[src/rtl/iter_colorizer.sv]
// Colour stage: iteration count -> palette index -> ROM address, with colour
// cycling and a two-slot pipeline that hides the ROM's one-cycle read latency.
module iter_colorizer #(
    parameter int ITER_W     = 16,
    parameter int CYCLE_DIV  = 4,
    parameter int CYCLE_STEP = 1
) (
    input  logic              clk,
    input  logic              rst,
    input  logic              frame_start,
    input  logic              cycle_en,
    input  logic [ITER_W-1:0] max_iter,
    input  logic              in_valid,
    output logic              in_ready,
    input  logic [ITER_W-1:0] in_iter,
    output logic [7:0]        pal_addr,
    input  logic [23:0]       pal_rgb,
    output logic              out_valid,
    input  logic              out_ready,
    output logic [23:0]       out_rgb
);

    localparam int FC_W = (CYCLE_DIV > 1) ? $clog2(CYCLE_DIV) : 1;
    localparam logic [FC_W-1:0] FC_LAST = FC_W'(CYCLE_DIV - 1);
    localparam logic [8:0] STEP9 = 9'(CYCLE_STEP);

    logic            v1_q, v1_d;
    logic            v2_q, v2_d;
    logic            hold_sel_q, hold_sel_d;
    logic [7:0]      pal_addr_q, pal_addr_d;
    logic [7:0]      offset_q, offset_d;
    logic [FC_W-1:0] fc_q, fc_d;
    logic [23:0]     hold_q, hold_d;

    logic [8:0] s;
    logic [8:0] step_s;
    logic [7:0] idx;
    logic       adv;
    logic       accept;
    logic       out_hs;

    // 1 + (s mod 255) folded into one add per branch
    always_comb begin
        s = {1'b0, in_iter[7:0]} + {1'b0, offset_q};
        if (in_iter >= max_iter) begin
            idx = 8'd0;
        end else if (s >= 9'd255) begin
            idx = 8'(s - 9'd254);
        end else begin
            idx = 8'(s + 9'd1);
        end
    end

    always_comb begin
        step_s   = {1'b0, offset_q} + STEP9;
        fc_d     = fc_q;
        offset_d = offset_q;
        if (frame_start) begin
            if (fc_q == FC_LAST) begin
                fc_d = '0;
                if (cycle_en) begin
                    offset_d = (step_s >= 9'd255) ? 8'(step_s - 9'd255)
                                                  : step_s[7:0];
                end
            end else begin
                fc_d = fc_q + FC_W'(1);
            end
        end
    end

    assign in_ready = ~v1_q | ~v2_q | out_ready;
    assign adv      = v1_q & (~v2_q | out_ready);
    assign accept   = in_valid & in_ready;
    assign out_hs   = v2_q & out_ready;

    always_comb begin
        v1_d       = v1_q;
        v2_d       = v2_q;
        pal_addr_d = pal_addr_q;
        hold_sel_d = hold_sel_q;
        hold_d     = hold_q;
        if (accept) begin
            pal_addr_d = idx;
            v1_d       = 1'b1;
        end else if (adv) begin
            v1_d = 1'b0;
        end
        if (adv) begin
            v2_d = 1'b1;
        end else if (out_hs) begin
            v2_d = 1'b0;
        end
        // ROM re-reads pal_addr each cycle, so freeze the S2 colour on stall
        if (out_hs) begin
            hold_sel_d = 1'b0;
        end else if (v2_q & ~out_ready & ~hold_sel_q) begin
            hold_sel_d = 1'b1;
            hold_d     = pal_rgb;
        end
    end

    always_ff @(posedge clk) begin
        if (rst) begin
            v1_q       <= 1'b0;
            v2_q       <= 1'b0;
            hold_sel_q <= 1'b0;
            pal_addr_q <= 8'd0;
            offset_q   <= 8'd0;
            fc_q       <= '0;
            hold_q     <= 24'd0;
        end else begin
            v1_q       <= v1_d;
            v2_q       <= v2_d;
            hold_sel_q <= hold_sel_d;
            pal_addr_q <= pal_addr_d;
            offset_q   <= offset_d;
            fc_q       <= fc_d;
            hold_q     <= hold_d;
        end
    end

    assign pal_addr  = pal_addr_q;
    assign out_valid = v2_q;
    assign out_rgb   = ~v2_q ? 24'd0 : (hold_sel_q ? hold_q : pal_rgb);

endmodule

[config.mk]
export PLATFORM = ihp-sg13g2
export DESIGN_NAME = iter_colorizer
export DESIGN_NICKNAME = d
export VERILOG_FILES = /design/src/rtl/iter_colorizer.sv
export SDC_FILE = /design/constraint.sdc
export NUM_CORES = 1
export LEC_CHECK = 0
export ABC_AREA = 1
export BUFFER_PORTS_ARGS = -buffer_cell sg13g2_buf_2
export CAP_MARGIN = 10
export CORE_ASPECT_RATIO = 1.4
export CORE_MARGIN = 20
export CORE_UTILIZATION = 58
export DETAILED_ROUTE_END_ITERATION = 10
export HOLD_SLACK_MARGIN = 0.06
export PLACE_DENSITY = 0.88
export SLEW_MARGIN = 30
export SYNTH_ARGS = -nofsm -noshare
export SYNTH_HDL_FRONTEND = slang
export SYNTH_SLANG_ARGS = --single-unit
[constraint.sdc]
create_clock -name clk -period 3.4 [get_ports clk]
set_clock_uncertainty 0.15 [all_clocks]
set_input_delay 0.17 -clock clk [delete_from_list [all_inputs] [get_ports clk]]
set_output_delay 0.17 -clock clk [all_outputs]
set_load 0.01 [all_outputs]
==> impl_metrics.ini, run 1 <==
[timing]
rsz0062_at_grt = false
setup_viol_count_final = 0
tns_ns = 0
post-route-period-util = 0.6316
fin_crit_ns = 2.147
tightest_slew_ns = 0.3054
hold_slack_ns = 0.06379
drv_fanout = 0
slew_headroom = 0.8782
maxSlewViolCount = 0
fmax_mhz = 465.7
final_hold_viol_count = 0

[placed_design]
postPlaceCellArea_um2 = 6490
dpl.hpwl_um = 9717
numPortBuffers = 95
gp_congestion = 0.5595

[clocking]
root_buffer = buf_4
post-cts-setup-buffers = 0
clk_pin_slew_ns = 0.05
clkSinkCount = 45
cts_htree_levels = 3
clkLatencyLatePin_ns = 0.22
cts.path.max_buffers = 2
cts_buffers = 9
cts_tree = built

[job]
drv_cap = 0

[logic_synthesis]
synthesis.area_um2 = 5289
netlist_top_cells_area = dfrbpq_1 (42%), nor2_1 (10%), nand2_1 (7.3%), a221oi_1 (6.9%), inv_1 (6.3%)
synth.most_common_cell = nor2_1
synth_compound_area_frac = 0.1403
synth_cell_type_count = 26
yosys.area_share.simple = 0.3249
postSynthCellCount = 410
netlist.area_leader.share = 0.4168
synth_commonest_cells = nor2_1 (76), inv_1 (61), nand2_1 (53)
synth_xor_area_frac = 0.02470
synth_mux_area_frac = 0
ys_seq_area_frac = 0.4168
synthFlopType = dfrbpq_1
yosys_warnings = 1
synth_comb_area_leader = simple AND/OR/NAND/NOR gates
synth_seq_cells = 45
synth_area_leader_cell = dfrbpq_1
syn_area_per_cell_um2 = 12.90

[routing]
wl_metal3_um = 4320
drt_iter0_drc = 218
vias_per_cell = 5.349
ant_nets = 0
drc_errors = 0
wl_per_cell_um = 20.24
dr.pass1.iters = 4
drt-metal2-wl_um = 6725
vias = 3113
wl_metal4_um = 732
drt-total-wl_um = 11780

[grt]
grt_pass1_vias = 3009
grt_pass1_wl_um = 18650
grt_max_degree = 9
grt_overflow = 0
antenna_found_initial = 0
grtUsageTotal = 0.08842

[floorplanning]
die_h_um = 153.0
rows = 29
n_tap_cell = 0
io_pins = 96
core-area_um2 = 8787
start_util = 0.6019
dieArea_um2 = 18470
die_x_um = 120.7

[cells_and_area]
nets = 643
drive_gt1_frac = 0.1993
diodes = 0
stdcell_area_um2 = 6898
area_growth_pct = 30.43

[critical_path]
worstPathArrival_ns = 2.09
crit_required_ns = 3.34
crit_fanout = 7
cpMaxStageDelayCell = dfrbpq_1
cp-start-kind = register
crit_type = reg -> reg
crit_chain = nand2_2, o21ai_1, nand2_1, nand2_2, xnor2_1, nor2_1, nor2b_1, nor2b_1, nor2b_2, nand3_1, nand3_1, buf_1, nand3_1, nand2b_1, nand3_1, a21oi_1
crit_path_frequent_cell = nand3_1
cpPeakStageDelay_ns = 0.26
end_kind = register

[pwr]
peakVddDrop_mv = 1.106
p_leak_nw = 149.7
power.density_nw_per_um2 = 160.3

[worst_hold_path]
hp-class = in -> reg

[status]
status = complete, no violations
placed cells by master (no fill, tap or decap), types with 18 or more instances in the layout:
cell,instances
buf_2,95
nor2_1,76
inv_1,64
nand2_1,53
dfrbpq_1,45
tiehi,45
nor3_1,30
a221oi_1,25
buf_1,23
nand3_1,22
a21oi_1,18
worst max-delay path, delay by kind of cell (launching register included):
kind                   cells  cell delay [ns]
AND/OR/NAND/NOR           12             1.14
buffers and inverters      1             0.15
AO/OA/AOI/OAI              2             0.22
XOR/XNOR                   1             0.07
flip-flops                 1             0.26
power breakdown:
group,total (mW),internal (mW),switching [mW]
clock network,0.213,0.0999,0.113
logic,0.145,0.0659,0.0790
registers,0.748,0.741,0.00697
cells by family after synthesis:
group | after synthesis
other cells | 1
simple gates | 211
xor+xnor | 9
buf+inv | 80
compound gates | 64
flops | 45
path summary, 6_finish.rpt:
check	end	slack, ns	startpoint	cells after the start
max reg2reg	pal_addr[7]	1.25	offset_q[0]	16
min	hold_q[9]	0.06	pal_rgb[9]	3
min reg2reg	pal_addr[5]	0.16	pal_addr[5]	2
max	pal_addr[7]	1.25	offset_q[0]	16
repair_timing:
| action | CTS | global route |
|---|---|---|
| gates resized for setup | 0 | 0 |
| hold buffers | 16 | 0 |
| hold endpoints to repair | 17 | 0 |
routing by layer:
layer | global-route usage | share of wire | vias to the layer above
Metal4 | 0.001761 | 0.062 | 0
Metal3 | 0.1124 | 0.37 | 77
Metal2 | 0.2553 | 0.57 | 1347
Metal1 | - | - | 1689
Metal5 | 0 | 0 | -
stage by stage:
stage / std cells / setup slack, ns / power [mW] / utilization
floorplan: 454 / 1.579 / 0.8308 / -
global placement: 554 / 1.391 / 0.8831 / 0.7386
detailed placement: 554 / 1.294 / 0.8892 / 0.7386
CTS: 582 / 1.270 / 1.110 / 0.7851
global route: 582 / 1.042 / 1.149 / 0.7851
finish: 582 / 1.253 / 1.106 / 0.7851
layout make-up:
class | count | area, um^2
multi-input cells | 284 | 2591
clock buffers | 9 | 130.6
fillers | 431 | 1889
repair buffers | 134 | 1290
flip-flops and latches | 45 | 2205
inverters | 62 | 339.3
tie cells | 45 | 326.6
clock inverters | 3 | 16.33
flip-flops by register name (all words and copies together) (netlist names):
name,count
fc_q,2
v1_q,1
hold_q,24
pal_addr,8
out_valid,1
hold_sel_q,1
offset_q,8
No activity file was read; power rests on OpenSTA's default activity.
==> inputs of run 2 (changes only) <==
- ABC_AREA: 1 -> 0
- CORE_UTILIZATION: 58 -> 50
- PLACE_DENSITY: 0.88 -> 0.78
- clock period: 3.4 -> 1.9 ns (I/O delays scaled with it)
==> impl_metrics.ini, run 2 <==
[pwr]
power.density_nw_per_um2 = 255.6
p_leak_nw = 303.8
peakVddDrop_mv = 2.275

[placed_design]
numPortBuffers = 95
place_ws_ns = 0.04756
postPlaceCellArea_um2 = 7216
gp_congestion = 0.5127
dpl.hpwl_um = 10670

[cells_and_area]
area_growth_pct = 28.15
drive_gt1_frac = 0.1811
final_cell_mix = buf_2 (96), nand2_1 (71), a21oi_1 (46), tiehi (45), dfrbpq_1 (43)
final_common_cell = buf_2
nets = 696
regMostFlops = hold_q
fin_util = 0.6620
stdcell_area_um2 = 7963
largest_reg_flops = 24
num-fill-cells = 613
diodes = 0

[clocking]
cts_htree_levels = 3
clk_pin_slew_ns = 0.05
clkSinkCount = 45
cts_buffers = 9
root_buffer = buf_4
clkLatencyLatePin_ns = 0.23
cts.path.max_buffers = 2
cts_tree = built

[routing]
dr.pass1.iters = 4
drc_errors = 0
vias = 3519
vias_per_cell = 5.542
ant_nets = 0
wl_per_cell_um = 21.44
drt-total-wl_um = 13620
drt_iter0_drc = 173

[critical_path]
cpMaxStageDelayCell = or4_1
cpPeakStageDelay_ns = 0.26
r2r-start = offset_q[1]
crit_family = compound AO/OA/AOI/OAI gates
cp-start-kind = register
crit_path_frequent_cell = o21ai_1
crit_type = reg -> reg
crit_buf_inv = 1
worstPathArrival_ns = 1.78
regToRegSetupSlack_ns = 0.07
crit_required_ns = 1.85
crit_fanout = 4
r2r_end = pal_addr[4]
crit_chain = a22oi_1, o21ai_1, a21o_1, a221oi_1, nor3_1, or4_1, buf_2, a21oi_2, nor4_2, xor2_1, o21ai_1
r2r_cells = 11
end_kind = register

[grt]
grt_max_degree = 9
grtUsageTotal = 0.08060
grt_overflow = 0
grt_pass1_vias = 3368
grt_pass1_wl_um = 20910
antenna_found_initial = 0

[logic_synthesis]
synth_seq_cells = 45
syn_area_per_cell_um2 = 13.96
synth_comb_area_leader = simple AND/OR/NAND/NOR gates
yosys_warnings = 1
netlist_top_cells_area = dfrbpq_1 (35%), nand2_1 (8.3%), mux2_1 (7.6%), a21oi_1 (6.9%), and2_1 (4.5%)
synthesis.area_um2 = 6214
postSynthCellCount = 445
synth_cell_type_count = 36
ys_seq_area_frac = 0.3548
synth_xor_area_frac = 0.05372
synth_commonest_cells = nand2_1 (71), a21oi_1 (47), dfrbpq_1 (45)
yosys.area_share.simple = 0.2756
synth_area_leader_cell = dfrbpq_1
synthFlopType = dfrbpq_1
netlist.area_leader.share = 0.3548
synth_compound_area_frac = 0.1506
synth_mux_area_frac = 0.07592
synth.most_common_cell = nand2_1

[status]
status = complete, no violations

[worst_hold_path]
hp-class = in -> reg
hold_end = pal_addr[1]
hold_path_depth = 5
hp-start = in_iter[0]

[timing]
slew_headroom = 0.8732
setup_viol_count_final = 0
maxSlewViolCount = 0
final_hold_viol_count = 0
fmax_mhz = 545.4
tns_ns = 0
rsz0062_at_grt = true
tightest_slew_ns = 0.3180
setup_ws_ns = 0.06650
fin_crit_ns = 1.834
post-route-period-util = 0.9650
drv_fanout = 0

[floorplanning]
die_x_um = 134.2
core-area_um2 = 12030
io_pins = 96
die_h_um = 171.9
rows = 34
dieArea_um2 = 23070
start_util = 0.5166
n_tap_cell = 0

[job]
drv_cap = 0
## run 2: cell types whose count changed after synthesis, moves of 23 or more
cell,previous run,this run
nor3_1,30,7
mux2_1,0,26
nor2_1,76,33
and2_1,0,31
inv_1,61,21
a21oi_1,18,47
## run 2: kinds of logic (layout without fill, tap and decap cells)
| kind of cell | count (synthesis) | in the layout |
|---|---|---|
| DFF | 45 | 45 |
| muxes | 26 | 26 |
| AOI/OAI and AO/OA | 95 | 95 |
| buffers and inverters | 55 | 201 |
| xor gates and xnor gates | 23 | 23 |
| other | 1 | 45 |
| and+or+nand+nor | 200 | 200 |
## run 2: layout make-up
class | count | area (um^2) | area share
clock inverter | 3 | 16.33 | 0.002051
multi-input combinational | 344 | 3466 | 0.4352
tie | 45 | 326.6 | 0.04101
clock buffer | 9 | 130.6 | 0.01640
timing repair buffer | 168 | 1702 | 0.2137
sequential | 45 | 2208 | 0.2773
inverter | 21 | 114.3 | 0.01435
## run 2: what timing repair did
item	4_1_cts	5_1_grt
hold buffers	34	0
endpoints found under the hold margin	33	0
endpoints found under the setup margin	0	5
resized for setup	0	6
setup buffers	0	4
## run 2: metrics by stage
stage               hold WS (ns)  std cells  total power, mW
finish                    0.1141        635            2.036
global route              0.1037        635            2.113
CTS                       0.1039        631            2.041
detailed placement        0.1267        585            1.613
global placement          0.1233        585            1.605
floorplan                0.04829        489            1.513
## run 2: worst min-delay path, delay by kind of cell
family | cells | cell delay, ns
xor gates and xnor gates | 1 | 0.08
and+or+nand+nor | 1 | 0.04
muxes | 1 | 0.12
buffers and inverters | 1 | 0.08
AOI/OAI and AO/OA | 1 | 0.05
## run 2: routing by layer
metal | vias to the layer above | wire length [um] | track usage
Metal5 | - | 1 | 0
Metal4 | 2 | 374 | 0
Metal2 | 1564 | 8268 | 0.2387
Metal3 | 87 | 4970 | 0.1023
Metal1 | 1866 | - | -
## run 2: worst max-delay path by stage
stage | startpoint | to | slack, ns | cells after the start
6_report | offset_q[1] | pal_addr[4] | 0.07 | 11
3_3_place_gp | offset_q[1] | pal_addr[4] | 0.11 | 11
5_1_grt | offset_q[1] | pal_addr[1] | -0.001 | 10
3_5_place_dp | offset_q[1] | pal_addr[4] | 0.05 | 11
2_1_floorplan | offset_q[1] | pal_addr[4] | 0.01 | 14
4_1_cts | offset_q[1] | pal_addr[4] | 0.03 | 11
## run 2: power breakdown
group          internal, mW  switching, mW
registers              1.32         0.0106
logic                 0.165          0.153
clock network         0.179          0.213
==> inputs of run 3 (changes only) <==
- CAP_MARGIN: 10 -> unset
- CORE_UTILIZATION: 50 -> 51
- CTS_BUF_LIST: unset -> sg13g2_buf_8
- PLACE_DENSITY: 0.78 -> 0.8
==> impl_metrics.ini, run 3 (same netlist as run 2, synthesis figures left out) <==
[clocking]
cts.path.max_buffers = 2
cts_buffers = 9
clkSinkCount = 45
root_buffer = buf_8
clkLatencyLatePin_ns = 0.18
cts_htree_levels = 3
cts_tree = built
clk_pin_slew_ns = 0.03

[floorplanning]
io_pins = 96
start_util = 0.5350
die_h_um = 170.6
n_tap_cell = 0
dieArea_um2 = 22740
rows = 33
core-area_um2 = 11620
die_x_um = 133.3

[grt]
grt_pass1_vias = 3284
grtUsageTotal = 0.08009
grt_overflow = 0
grt_pass1_wl_um = 20400
grt_max_degree = 9
antenna_found_initial = 0

[cells_and_area]
largest_reg_flops = 24
stdcell_area_um2 = 7989
nets = 695
area_growth_pct = 28.55
final_common_cell = buf_2
regMostFlops = hold_q
diodes = 0
final_cell_mix = buf_2 (98), nand2_1 (71), a21oi_1 (47), tiehi (45)
num-fill-cells = 599
drive_gt1_frac = 0.1877
fin_util = 0.6878

[worst_hold_path]
hp-class = in -> reg
hold_path_depth = 3

[timing]
rsz0062_at_grt = true
setup_ws_ns = -0.06319
setup_viol_count_final = 2
tns_ns = -0.06386
maxSlewViolCount = 0
fmax_mhz = 509.4
post-route-period-util = 1.033
drv_fanout = 0
fin_crit_ns = 1.963
slew_headroom = 0.8730
tightest_slew_ns = 0.3184
final_hold_viol_count = 0

[placed_design]
numPortBuffers = 95
dpl.hpwl_um = 10720
postPlaceCellArea_um2 = 7230
gp_congestion = 0.5317

[pwr]
p_leak_nw = 269.9
power.density_nw_per_um2 = 279.8
peakVddDrop_mv = 1.781

[critical_path]
crit_fanout = 4
r2r_cells = 11
end_kind = register
crit_type = reg -> reg
crit_required_ns = 1.81
worstPathArrival_ns = 1.87
cp-start-kind = register

[routing]
vias = 3496
dr.pass1.iters = 4
drt-total-wl_um = 13490
vias_per_cell = 5.514
drt_iter0_drc = 263
wl_per_cell_um = 21.28
ant_nets = 0
drc_errors = 0

[status]
status = finished, violations left
violations = setup timing

[job]
drv_cap = 0
[run 3: final cells by class]
type                            count  area (um^2)  area share
Multi-Input combinational cell    344         3475      0.4349
Inverter                           21        114.3     0.01431
Sequential cell                    45         2210      0.2766
Clock buffer                        9        212.3     0.02657
Timing Repair Buffer              167         1635      0.2046
Tie cell                           45        326.6     0.04088
Clock inverter                      3        16.33    0.002044
[run 3: timing repair]
action,4_1_cts,5_1_grt
gates resized for setup,1,9
pin swaps,1,14
setup endpoints to repair,2,7
gates cloned,0,0
hold buffers,27,0
setup buffers,3,5
endpoints found under the hold margin,29,0
[run 3: path summary, 6_finish.rpt]
kind	slack (ns)	to	start
hold reg to reg	0.13	pal_addr[5]	pal_addr[5]
setup reg to reg	-0.06	pal_addr[4]	offset_q[1]
setup / recovery	-0.06	pal_addr[4]	offset_q[1]
hold / removal	0.09	hold_q[23]	rst
[run 3: through the flow]
step | hold slack (ns) | setup WS (ns) | power [mW] | std cells
after floorplan | 0.04829 | 0.01212 | 1.513 | 489
after global placement | 0.1228 | 0.09386 | 1.606 | 587
after detailed placement | 0.1256 | -0.02501 | 1.615 | 587
after CTS | 0.09432 | 0.02352 | 2.249 | 629
after global routing | 0.1243 | -0.1459 | 2.323 | 634
final | 0.08762 | -0.06319 | 2.235 | 634
[run 3: power breakdown]
group / internal (mW) / switching, mW / total (mW)
Clock: 0.352 / 0.239 / 0.591
Sequential: 1.32 / 0.0115 / 1.33
Combinational: 0.161 / 0.151 / 0.311
Total: 1.83 / 0.401 / 2.24
[run 3: worst max-delay path, stage by stage, from the launching register on]
cell and delay, ns:
dfrbpq_2 0.19, a22oi_1 0.11, o21ai_1 0.13, a21o_1 0.16, a221oi_1 0.21, buf_1 0.13
nor4_2 0.05, or4_1 0.25, and4_2 0.12, nor4_2 0.15, xor2_1 0.14, o21ai_1 0.06
[run 3: metal layers]
layer	GRT usage	wire length, um
Metal3	0.09757	4675
Metal5	0	5
Metal2	0.2398	8106
Metal4	0.002522	706
